==> config.mk <==
export PLATFORM = asap7
export DESIGN_NAME = pwm_capture
export DESIGN_NICKNAME = d
export VERILOG_FILES = /design/src/rtl/pwm_capture_pkg.sv /design/src/rtl/pwm_capture_sync_edge.sv /design/src/rtl/pwm_capture.sv
export SDC_FILE = /design/constraint.sdc
export NUM_CORES = 1
export LEC_CHECK = 0
export BUFFER_PORTS_ARGS = -buffer_cell BUFx2_ASAP7_75t_R
export CAP_MARGIN = 20
export CORE_ASPECT_RATIO = 0.9
export CORE_MARGIN = 2
export CORE_UTILIZATION = 25
export CORNER = BC
export DETAILED_ROUTE_END_ITERATION = 16
export GPL_TIMING_DRIVEN = 0
export PLACE_DENSITY = 0.46
export SLEW_MARGIN = 20
export SYNTH_ARGS = -nofsm -noshare
export SYNTH_HDL_FRONTEND = slang
export SYNTH_SLANG_ARGS = --single-unit
export TNS_END_PERCENT = 50
==> constraint.sdc <==
# times in ps, capacitances in fF
create_clock -name clk -period 191 [get_ports clk]
set_input_delay 28.65 -clock clk [delete_from_list [all_inputs] [get_ports clk]]
set_output_delay 28.65 -clock clk [all_outputs]
set_load 1 [all_outputs]
==> src/rtl/pwm_capture_pkg.sv <==
// Shared definitions for the PWM capture block: default widths, FSM state
// encoding and the LED PWM generator width used for loopback pairing.
package pwm_capture_pkg;

    localparam int CNT_WIDTH_DEF   = 16;
    localparam int SYNC_STAGES_DEF = 2;

    // Counter width of the LED PWM generators (period 1024 at full scale).
    localparam int LED_PWM_WIDTH   = 10;

    typedef logic [0:0] state_t;

    localparam state_t ST_IDLE = 1'b0;
    localparam state_t ST_RUN  = 1'b1;

endpackage

==> src/rtl/pwm_capture_sync_edge.sv <==
// Multi-stage synchroniser for one asynchronous input plus a delayed copy,
// giving the synchronised level and a one-cycle rising-edge strobe.
module sync_edge
    import pwm_capture_pkg::*;
#(
    parameter int SYNC_STAGES = SYNC_STAGES_DEF
) (
    input  logic clk,
    input  logic rst_n,
    input  logic din,
    output logic s,
    output logic rise
);

    logic [SYNC_STAGES-1:0] stage_reg;
    logic [SYNC_STAGES-1:0] stage_next;
    logic                   s_d_reg;

    assign stage_next[0] = din;

    generate
        for (genvar gi = 1; gi < SYNC_STAGES; gi++) begin : g_stage
            assign stage_next[gi] = stage_reg[gi-1];
        end
    endgenerate

    always_ff @(posedge clk or negedge rst_n) begin
        if (!rst_n) begin
            stage_reg <= '0;
            s_d_reg   <= 1'b0;
        end else begin
            stage_reg <= stage_next;
            s_d_reg   <= stage_reg[SYNC_STAGES-1];
        end
    end

    assign s    = stage_reg[SYNC_STAGES-1];
    assign rise = stage_reg[SYNC_STAGES-1] & ~s_d_reg;

endmodule

==> src/rtl/pwm_capture.sv <==
// PWM decoder: measures period and high time between successive rising edges
// of a synchronised input, and flags a line that stops toggling.
module pwm_capture
    import pwm_capture_pkg::*;
#(
    parameter int CNT_WIDTH   = CNT_WIDTH_DEF,
    parameter int SYNC_STAGES = SYNC_STAGES_DEF
) (
    input  logic                 clk,
    input  logic                 rst_n,
    input  logic                 pwm_in,
    output logic [CNT_WIDTH-1:0] period,
    output logic [CNT_WIDTH-1:0] high_time,
    output logic                 meas_valid,
    output logic                 stuck_hi,
    output logic                 stuck_lo
);

    localparam logic [CNT_WIDTH-1:0] CNT_MAX = {CNT_WIDTH{1'b1}};
    localparam logic [CNT_WIDTH-1:0] CNT_ONE = {{(CNT_WIDTH-1){1'b0}}, 1'b1};

    logic s;
    logic rise;

    logic [CNT_WIDTH-1:0] cnt_period_reg, cnt_period_next;
    logic [CNT_WIDTH-1:0] cnt_high_reg,   cnt_high_next;
    logic [CNT_WIDTH-1:0] period_reg,     period_next;
    logic [CNT_WIDTH-1:0] high_time_reg,  high_time_next;
    logic                 meas_valid_reg, meas_valid_next;
    logic                 stuck_hi_reg,   stuck_hi_next;
    logic                 stuck_lo_reg,   stuck_lo_next;
    state_t               state_reg,      state_next;

    sync_edge #(
        .SYNC_STAGES(SYNC_STAGES)
    ) u_sync_edge (
        .clk  (clk),
        .rst_n(rst_n),
        .din  (pwm_in),
        .s    (s),
        .rise (rise)
    );

    always_comb begin
        cnt_period_next = cnt_period_reg;
        cnt_high_next   = cnt_high_reg;
        period_next     = period_reg;
        high_time_next  = high_time_reg;
        meas_valid_next = 1'b0;
        stuck_hi_next   = stuck_hi_reg;
        stuck_lo_next   = stuck_lo_reg;
        state_next      = state_reg;

        if (rise) begin
            // The edge cycle itself counts as the first period and high cycle,
            // so at the next edge the counters hold exactly P and H.
            cnt_period_next = CNT_ONE;
            cnt_high_next   = CNT_ONE;
            stuck_hi_next   = 1'b0;
            stuck_lo_next   = 1'b0;
            state_next      = ST_RUN;
            if (state_reg == ST_RUN) begin
                period_next     = cnt_period_reg;
                high_time_next  = cnt_high_reg;
                meas_valid_next = 1'b1;
            end
        end else begin
            if (cnt_period_reg != CNT_MAX) begin
                cnt_period_next = cnt_period_reg + CNT_ONE;
            end
            if (s && (cnt_high_reg != CNT_MAX)) begin
                cnt_high_next = cnt_high_reg + CNT_ONE;
            end
            // Timeout applies in IDLE as well, so a line that never toggles
            // after reset still gets flagged.
            if (cnt_period_reg == CNT_MAX) begin
                state_next    = ST_IDLE;
                stuck_hi_next = s;
                stuck_lo_next = ~s;
            end
        end
    end

    always_ff @(posedge clk or negedge rst_n) begin
        if (!rst_n) begin
            cnt_period_reg <= '0;
            cnt_high_reg   <= '0;
            period_reg     <= '0;
            high_time_reg  <= '0;
            meas_valid_reg <= 1'b0;
            stuck_hi_reg   <= 1'b0;
            stuck_lo_reg   <= 1'b0;
            state_reg      <= ST_IDLE;
        end else begin
            cnt_period_reg <= cnt_period_next;
            cnt_high_reg   <= cnt_high_next;
            period_reg     <= period_next;
            high_time_reg  <= high_time_next;
            meas_valid_reg <= meas_valid_next;
            stuck_hi_reg   <= stuck_hi_next;
            stuck_lo_reg   <= stuck_lo_next;
            state_reg      <= state_next;
        end
    end

    assign period     = period_reg;
    assign high_time  = high_time_reg;
    assign meas_valid = meas_valid_reg;
    assign stuck_hi   = stuck_hi_reg;
    assign stuck_lo   = stuck_lo_reg;

endmodule

==> impl_metrics.ini, run 1 <==
[cts]
clkLatencyLatePin_ps = 48
cts_buffers = 9
ctsLongestPathBuffers = 2
cts.clk_slew.worst_paths_ps = 18
cts-htree-levels = 3
clock_sinks = 71
cts_root_buf = BUFx4
cts_tree = built

[yosys]
synthArstFlopShare_pct = 100.0
seq_area_frac_synth_pct = 52.95
yosys-top-cells-count = DFFASRHQNx1, INVx1, OA21x2, NAND2x1, OAI21x1
synth.top_cell.area_share_pct = 52.95
synth.ff_latch_count = 71
synth_top_cells_by_area = DFFASRHQNx1, OA21x2, NAND2x1
synth_flop_cell = DFFASRHQNx1
synth_most_common_cell = DFFASRHQNx1
synth_top_area_cell = DFFASRHQNx1
yosysWarnings = 1
syn-mean-instance-area_sq_um = 0.1522
synth.distinct_cells = 32
syn_inst = 334
netlist_area_sq_um = 50.83

[placement]
place_congestion = 0.5355
io_buffer_count = 37
dpl_cell_area_sq_um = 59.57
dp_cells = 539
dp_hpwl_um = 725.5

[cells_and_area]
finalNonFillerCells = 611
layout-drive-gt1-share_pct = 43.47
design_area_sq_um = 68.61
fin_util_pct = 34.67
area_delta_synth_final_pct = 35.00
diodes = 0
final_net_count = 511

[global_routing]
grt_pass1_wl_um = 1729
grt_overflow = 0
grt_pass1_vias = 3217
grt_max_degree = 72
grt_usage_pct = 4.078

[worst_setup_path]
crit_chain = OR5x1 > OR4x2 > NAND2x2 > BUFx6f > AO21x1 > OA21x2
cp.required_ps = 227
crit_path_start_kind = flop
crit_path_top_delay_cell = DFFASRHQNx1
critPathMaxStageDelay_ps = 51
crit_arrival_ps = 238
crit_fanout = 5
critical_path_class = flop to flop
cp-end-kind = flop
critical_path_buf_inv_count = 1
cpLargestDelayFamily = simple AND/OR/NAND/NOR gates

[pwr]
cellLeakagePower_nw = 37.90
total_power_mw = 1.285
p_per_area_nw_per_um2 = 18720
ir_drop_mv = 3.798

[routing]
drt_iter0_markers = 75
drc = 0
drt_wl_total_um = 1129
avgViaCountPerCell = 5.802
firstDrtPassIters = 4
ant_nets = 0
vias = 3545
drt-wirelength-per-cell_um = 1.848

[sta]
fmax_mhz = 4945
worstMarginPinSlew_ps = 49.67
setup_ws_ps = -11.21
finalCritPeriodShare_pct = 105.9
setup_violations = 16
slew_violations = 0
min_period_ps = 202.2
tns_ps = -111.3
rsz0062_at_grt = true
fin_skew_ps = 3.995
slew_headroom_pct = 84.48
hold_viol = 0

[floorplanning]
num_rows = 49
fp.dieH_um = 17.53
initial_core_util_pct = 25.68
fp.dieW_um = 19.03
ios = 38
core_sq_um = 197.9
dieArea_sq_um = 333.5

[status]
failed_checks = negative setup slack
status = finished, violations left

[flow_run]
drv_cap = 0

[worst_hold_path]
min_path_type = input pin to asynchronous set/reset pin
==> report_power, final <==
group / leakage, nW / internal [mW] / switching (mW)
Sequential: 7.87 / 0.492 / 0.0257
Clock: 1.29 / 0.167 / 0.222
Combinational: 28.7 / 0.196 / 0.182
Total: 37.9 / 0.856 / 0.429
==> layout by cell type (no fill, tap or decap), types with 5 or more instances in the layout <==
master       synthesis  layout
BUFx6f               3      12
DFFASRHQNx1         71      71
BUFx3                6      47
OAI21x1             16      16
OA21x2              43      43
NAND2x1             34      28
AND2x2               7       6
BUFx4                0       9
TIEHIx1              1      71
NAND2x2              2       8
OR4x2                5       5
OR3x1               12      12
AO21x1              13      13
OR2x2               12      12
BUFx2               10      46
AND3x1               6       6
INVx1               46      45
BUFx12f              1       7
NOR2x1               9       7
OR4x1                9       9
==> stage by stage <==
stage,hold WS [ps],worst slack [ps]
floorplan,11.75,-11.98
global placement,29.96,-27.47
detailed placement,29.87,-27.27
CTS,0.3500,-12.55
global route,4.298,-16.20
finish,5.265,-11.21
==> cell families after synthesis <==
logic type             Yosys count  share of synthesized area, %
flip-flops                      71                         52.95
buffers and inverters           69                         8.290
XOR/XNOR                         5                         1.578
AO/OA/AOI/OAI                   82                         16.95
AND/OR/NAND/NOR                106                         20.14
other                            1                       0.08606
==> final cells by class <==
cell class	instances	area, sq um
tie	71	3.106
inverter	48	2.202
multi-input combinational	193	20.18
timing repair buffer	97	8.967
clock inverter	6	0.5103
sequential	71	26.91
clock buffer	10	1.152
buffer	17	2.726
tap	98	2.858
fill	987	129.3
==> path summary, 6_finish.rpt <==
kind / cells after the start / slack [ps] / to / startpoint
max: 6 / -11 / cnt_high_reg[14] / cnt_high_reg[4]
min: 3 / 5 / high_time[12] / rst_n
max reg2reg: 6 / -11 / cnt_high_reg[14] / cnt_high_reg[4]
min reg2reg: 1 / 31 / u_sync_edge.stage_reg[1] / u_sync_edge.stage_reg[0]
max in group asynchronous: 3 / 160 / cnt_high_reg[6] / rst_n
min in group clk: 4 / 14 / u_sync_edge.stage_reg[0] / pwm_in
==> worst reg2reg max path: cells and delay by family (launching register included) <==
family / cells / stage delay [ps]
DFF: 1 / 51
buffers and inverters: 1 / 16
and+or+nand+nor: 3 / 94
AOI/OAI and AO/OA: 2 / 31
==> routing by layer <==
metal,part of all wire (%),global-route usage [%],vias to the layer above,wire length (um)
M2,46,9.662,2032,516
M5,2.7,1.345,0,31
M4,7.0,1.657,31,79
M3,44,7.353,119,502
M7,0,0,-,0
M6,0,0,0,0
M1,-,-,1363,-
==> timing repair <==
action	4_1_cts	5_1_grt
setup buffers	32	16
setup endpoints to repair	60	55
pin swaps	12	18
hold buffers	2	3
resized for setup	20	36
gates cloned	0	5
endpoints found under the hold margin	1	13
Note: power is estimated with default switching activity, not from simulation.
==> inputs of run 2 (changes only) <==
--- a/config.mk
+++ b/config.mk
@@ -8,11 +8,11 @@
 export BUFFER_PORTS_ARGS = -buffer_cell BUFx2_ASAP7_75t_R
 export CAP_MARGIN = 20
-export CORE_ASPECT_RATIO = 0.9
+export CORE_ASPECT_RATIO = 0.7
 export CORE_MARGIN = 2
-export CORE_UTILIZATION = 25
+export CORE_UTILIZATION = 45
 export CORNER = BC
 export DETAILED_ROUTE_END_ITERATION = 16
 export GPL_TIMING_DRIVEN = 0
-export PLACE_DENSITY = 0.46
+export PLACE_DENSITY = 0.7
 export SLEW_MARGIN = 20
 export SYNTH_ARGS = -nofsm -noshare
==> constraint.sdc (replaced) <==
# times in ps, capacitances in fF
create_clock -name clk -period 191 [get_ports clk]
set_input_delay 9.55 -clock clk [delete_from_list [all_inputs] [get_ports clk]]
set_output_delay 9.55 -clock clk [all_outputs]
set_load 1 [all_outputs]
==> run 2 against run 1 <==
Effect of this change: the run still ends with negative setup slack unresolved; register-to-register slack worse by 8 ps; worst hold slack gained 0.60 ps; sequential share of layout area increased by 1.9 points; critical path depth fell by 1; critical path type unchanged; largest cell class unchanged.
==> impl_metrics.ini, run 2 (synthesis results as in run 1) <==
[sta]
fin_skew_ps = 3.087
setup_violations = 19
worstMarginPinSlew_ps = 54.21
slew_headroom_pct = 83.06
rsz0062_at_grt = true
finalCritPeriodShare_pct = 110.2
slew_violations = 0
fmax_mhz = 4749
tns_ps = -234.7
min_period_ps = 210.6
hold_viol = 0
setup_ws_ps = -19.56

[cells_and_area]
finalNonFillerCells = 569
final_net_count = 504
final_cell_mix = DFFASRHQNx1, TIEHIx1, BUFx2, BUFx3, INVx1
fin_util_pct = 59.99
layout-drive-gt1-share_pct = 41.39
area_delta_synth_final_pct = 28.86
diodes = 0

[worst_setup_path]
cp-end-kind = flop
crit_path_start_kind = flop
critPathMaxStageDelay_ps = 51
critical_path_buf_inv_count = 1
r2r-start = cnt_high_reg[4]
crit_chain = OR5x1 > OR4x2 > NAND3x2 > BUFx12f > OA21x2
cp.required_ps = 225
crit_path_top_delay_cell = DFFASRHQNx1
cpLargestDelayFamily = simple AND/OR/NAND/NOR gates
crit_start = cnt_high_reg[4]
crit_arrival_ps = 244
critical_path_class = flop to flop
crit_fanout = 5

[global_routing]
grt_use_m4_pct = 2.861
grtUsagem3_pct = 9.833
grt_pass1_vias = 3089
grt-busiest-layer = M2
grtUsagem2_pct = 14.10
grt_overflow = 0
grt_max_degree = 72
grt_pass1_wl_um = 1577
grt_usage_pct = 5.705

[cts]
clock_sinks = 71
cts-htree-levels = 3
cts.clk_slew.worst_paths_ps = 18
cts_root_buf = BUFx4
cts_buffers = 9
cts_tree = built
ctsLongestPathBuffers = 2
clkLatencyLatePin_ps = 47

[pwr]
ir_drop_mv = 4.427
p_per_area_nw_per_um2 = 19120
cellLeakagePower_nw = 35.58

[routing]
drt_iter0_markers = 126
drt_wl_total_um = 1011
drc = 0
firstDrtPassIters = 2
ant_nets = 0
vias = 3524
drt-wirelength-per-cell_um = 1.777
avgViaCountPerCell = 6.193

[flow_run]
drv_cap = 0

[floorplanning]
initial_core_util_pct = 46.55
ios = 38
fp.dieH_um = 12.89
dieArea_sq_um = 215.3
num_rows = 32
core_sq_um = 109.2
fp.dieW_um = 16.70

[placement]
place_congestion = 0.5500
io_buffer_count = 37
dp_cells = 505
dp_hpwl_um = 669.1

[status]
status = finished, violations left
failed_checks = negative setup slack

[worst_hold_path]
min_path_type = input pin to asynchronous set/reset pin
run 2: cell types whose count changed in the layout (fill, tap and decap cells not counted), moves of 3 or more:
cell and delta:
BUFx6f -3, BUFx12f -5, NAND2x1 +6, NAND2x2 -5, INVx5 -3
run 2: stage by stage:
step / worst slack [ps] / hold WS, ps / area, sq um / power [mW]
2_1_floorplan: -11.98 / -7.354 / 54.02 / 0.7647
3_3_place_gp: -24.64 / 10.66 / 58.58 / 0.8454
3_5_place_dp: -25.61 / 10.71 / 58.58 / 0.8494
4_1_cts: -23.24 / 5.893 / 62.96 / 1.248
5_1_grt: -23.21 / 5.443 / 65.49 / 1.296
6_report: -19.56 / 5.869 / 65.49 / 1.252
run 2: final timing paths:
check | cells after the start | slack, ps | end
worst max-delay path | 5 | -20 | cnt_high_reg[0]
worst min-delay path | 5 | 6 | period[2]
worst max register to register | 5 | -20 | cnt_high_reg[0]
worst min register to register | 1 | 31 | u_sync_edge.stage_reg[1]
max in group asynchronous | 7 | 104 | cnt_high_reg[12]
min in group clk | 5 | 8 | u_sync_edge.stage_reg[0]
run 2: what timing repair did:
item	in CTS	in global routing
setup buffers	21	18
cloned	2	0
endpoints found under the setup margin	59	58
pin swaps	13	14
resized for setup	19	6
hold buffers	4	4
hold endpoints to repair	1	38
run 2: worst register-to-register path, stage by stage (launching register included):
cell and delay [ps]:
DFFASRHQNx1 51, OR5x1 44, OR4x2 47, NAND3x2 23, BUFx12f 17, OA21x2 16
run 2: cell type report:
| type | count | area [sq um] |
|---|---|---|
| repair buffers | 87 | 7.480 |
| multi-input cells | 194 | 19.97 |
| well taps | 64 | 1.866 |
| fillers | 590 | 43.68 |
| clock buffers | 10 | 1.152 |
| inverters | 48 | 2.158 |
| tie cells | 71 | 3.106 |
| flip-flops and latches | 71 | 26.91 |
| clock inverters | 5 | 0.3937 |
| plain buffers | 19 | 2.449 |
run 2: metal layers:
layer	wire length, um	share of wire (%)
M2	418	41
M5	21	2.1
M3	448	44
M4	122	12
M7	0	0
M6	0	0
run 2: power breakdown:
group / leakage (nW) / internal, mW / switching (mW)
Combinational: 26.5 / 0.189 / 0.176
Sequential: 7.87 / 0.493 / 0.0256
Clock: 1.19 / 0.162 / 0.207
==> inputs of run 3 (changes only) <==
Settings changed: BUFFER_PORTS_ARGS -buffer_cell BUFx2_ASAP7_75t_R to -buffer_cell BUFx4_ASAP7_75t_R, CELL_PAD_IN_SITES_DETAIL_PLACEMENT set to 0, CELL_PAD_IN_SITES_GLOBAL_PLACEMENT set to 1, CORE_UTILIZATION 45 to 44, PLACE_DENSITY 0.7 to 0.8.
==> run 3 against run 2 <==
Effect of this change: critical path type unchanged; flip-flop and latch count did not move; total power rose by 6.6%; global-route usage barely moved; wire length rose by 2.6%; the flow finishes with violations (negative hold slack, negative setup slack); non-clock buffer count rose by 13; critical endpoint unchanged.
==> impl_metrics.ini, run 3 (synthesis results as in run 1) <==
[status]
status = finished, violations left
failed_checks = negative hold slack, negative setup slack

[global_routing]
grt_pass1_wl_um = 1586
grt-busiest-layer = M2
grt_overflow = 0
grtUsagem2_pct = 15.39
grtUsagem3_pct = 9.031
grt_max_degree = 70
grt_use_m4_pct = 2.543
grt_pass1_vias = 3087
grt_usage_pct = 5.744

[cells_and_area]
area_delta_synth_final_pct = 33.53
fin_util_pct = 61.64
diodes = 0
final_cell_mix = DFFASRHQNx1, TIEHIx1, BUFx3, BUFx4, INVx1
final_net_count = 517
layout-drive-gt1-share_pct = 42.86

[worst_setup_path]
critical_path_class = flop to flop
crit_arrival_ps = 243
crit_path_top_delay_cell = DFFASRHQNx1
critPathMaxStageDelay_ps = 50
cpLargestDelayFamily = simple AND/OR/NAND/NOR gates
crit_fanout = 5
cp-end-kind = flop
critical_path_buf_inv_count = 1
cp.required_ps = 224
crit_chain = OR5x1 > OR4x2 > NAND3x2 > BUFx12f > OA21x2
crit_path_start_kind = flop

[floorplanning]
dieArea_sq_um = 218.9
fp.dieH_um = 12.99
ios = 38
core_sq_um = 110.1
num_rows = 32
fp.dieW_um = 16.85
initial_core_util_pct = 46.16

[placement]
place_ws_ps = -23.27
io_buffer_count = 37
place_congestion = 0.5533
dp_hpwl_um = 668.2

[cts]
ctsLongestPathBuffers = 2
clkLatencyLatePin_ps = 47
cts_tree = built
cts-htree-levels = 3
cts.clk_slew.worst_paths_ps = 18
cts_buffers = 9
cts_root_buf = BUFx4
clock_sinks = 71

[routing]
drc = 0
drt-wirelength-per-cell_um = 1.782
vias = 3632
ant_nets = 0
drt_wl_total_um = 1037
firstDrtPassIters = 3
drt_iter0_markers = 102
avgViaCountPerCell = 6.241

[sta]
hold_viol = 9
setup_violations = 22
hold_slack_ps = -3.610
fmax_mhz = 4750
slew_headroom_pct = 43.82
setup_ws_ps = -19.52
rsz0062_at_grt = true
worstMarginPinSlew_ps = 179.8
tns_ps = -239.4
fin_skew_ps = 3.027
finalCritPeriodShare_pct = 110.2
slew_violations = 0
min_period_ps = 210.5

[flow_run]
drv_cap = 0

[worst_hold_path]
min_path_type = input pin to asynchronous set/reset pin

[pwr]
cellLeakagePower_nw = 38.57
p_per_area_nw_per_um2 = 19660
total_power_mw = 1.334
ir_drop_mv = 5.006
## run 3: changes by cell type in the layout (fill, tap and decap cells not counted), sizes merged
cell / delta
BUF: +16
INV: -3
## run 3: worst reg2reg max path: stages (launching register included)
cell         delay [ps]
DFFASRHQNx1          50
OR5x1                42
OR4x2                47
NAND3x2              24
BUFx12f              17
OA21x2               15
## run 3: repair_timing
| action | in CTS | in global routing |
|---|---|---|
| setup endpoints to repair | 60 | 59 |
| endpoints found under the hold margin | 72 | 0 |
| hold buffers | 6 | 0 |
| gates cloned | 2 | 0 |
| gates resized for setup | 18 | 18 |
| setup buffers | 26 | 30 |
| pin swaps | 16 | 17 |
## run 3: path summary, 6_finish.rpt
path	endpoint	start	slack, ps	depth (start not counted)
setup / recovery	cnt_high_reg[0]	cnt_high_reg[4]	-20	5
min in group clk	u_sync_edge.stage_reg[0]	pwm_in	2	4
hold / removal	cnt_high_reg[12]	rst_n	-4	3
max in group asynchronous	period[13]	rst_n	139	3
hold reg to reg	u_sync_edge.stage_reg[1]	u_sync_edge.stage_reg[0]	32	1
setup reg to reg	cnt_high_reg[0]	cnt_high_reg[4]	-20	5
## run 3: per-layer routing
layer / share of wire [%] / routed length, um
M5: 2.5 / 26
M2: 44 / 455
M6: 0 / 0
M7: 0 / 0
M3: 41 / 429
M4: 12 / 126
## run 3: power by group
group | switching (mW) | total [mW] | internal (mW)
Combinational | 0.178 | 0.396 | 0.218
Clock | 0.195 | 0.418 | 0.223
Sequential | 0.0265 | 0.520 | 0.494
## run 3: final cells by class
cell class,instances,area [sq um]
fill,620,42.24
sequential,71,26.91
multi-input combinational,194,19.97
timing repair buffer,100,9.492
tie,71,3.106
buffer,19,2.479
inverter,48,2.216
tap,64,1.866
clock buffer,13,1.677
clock inverter,2,0.1458
## run 3: per-stage QoR
stage	instances	cell area, sq um
6_report	582	67.87
2_1_floorplan	404	54.02
4_1_cts	553	64.78
5_1_grt	582	67.87
3_5_place_dp	505	59.66
3_3_place_gp	505	59.66
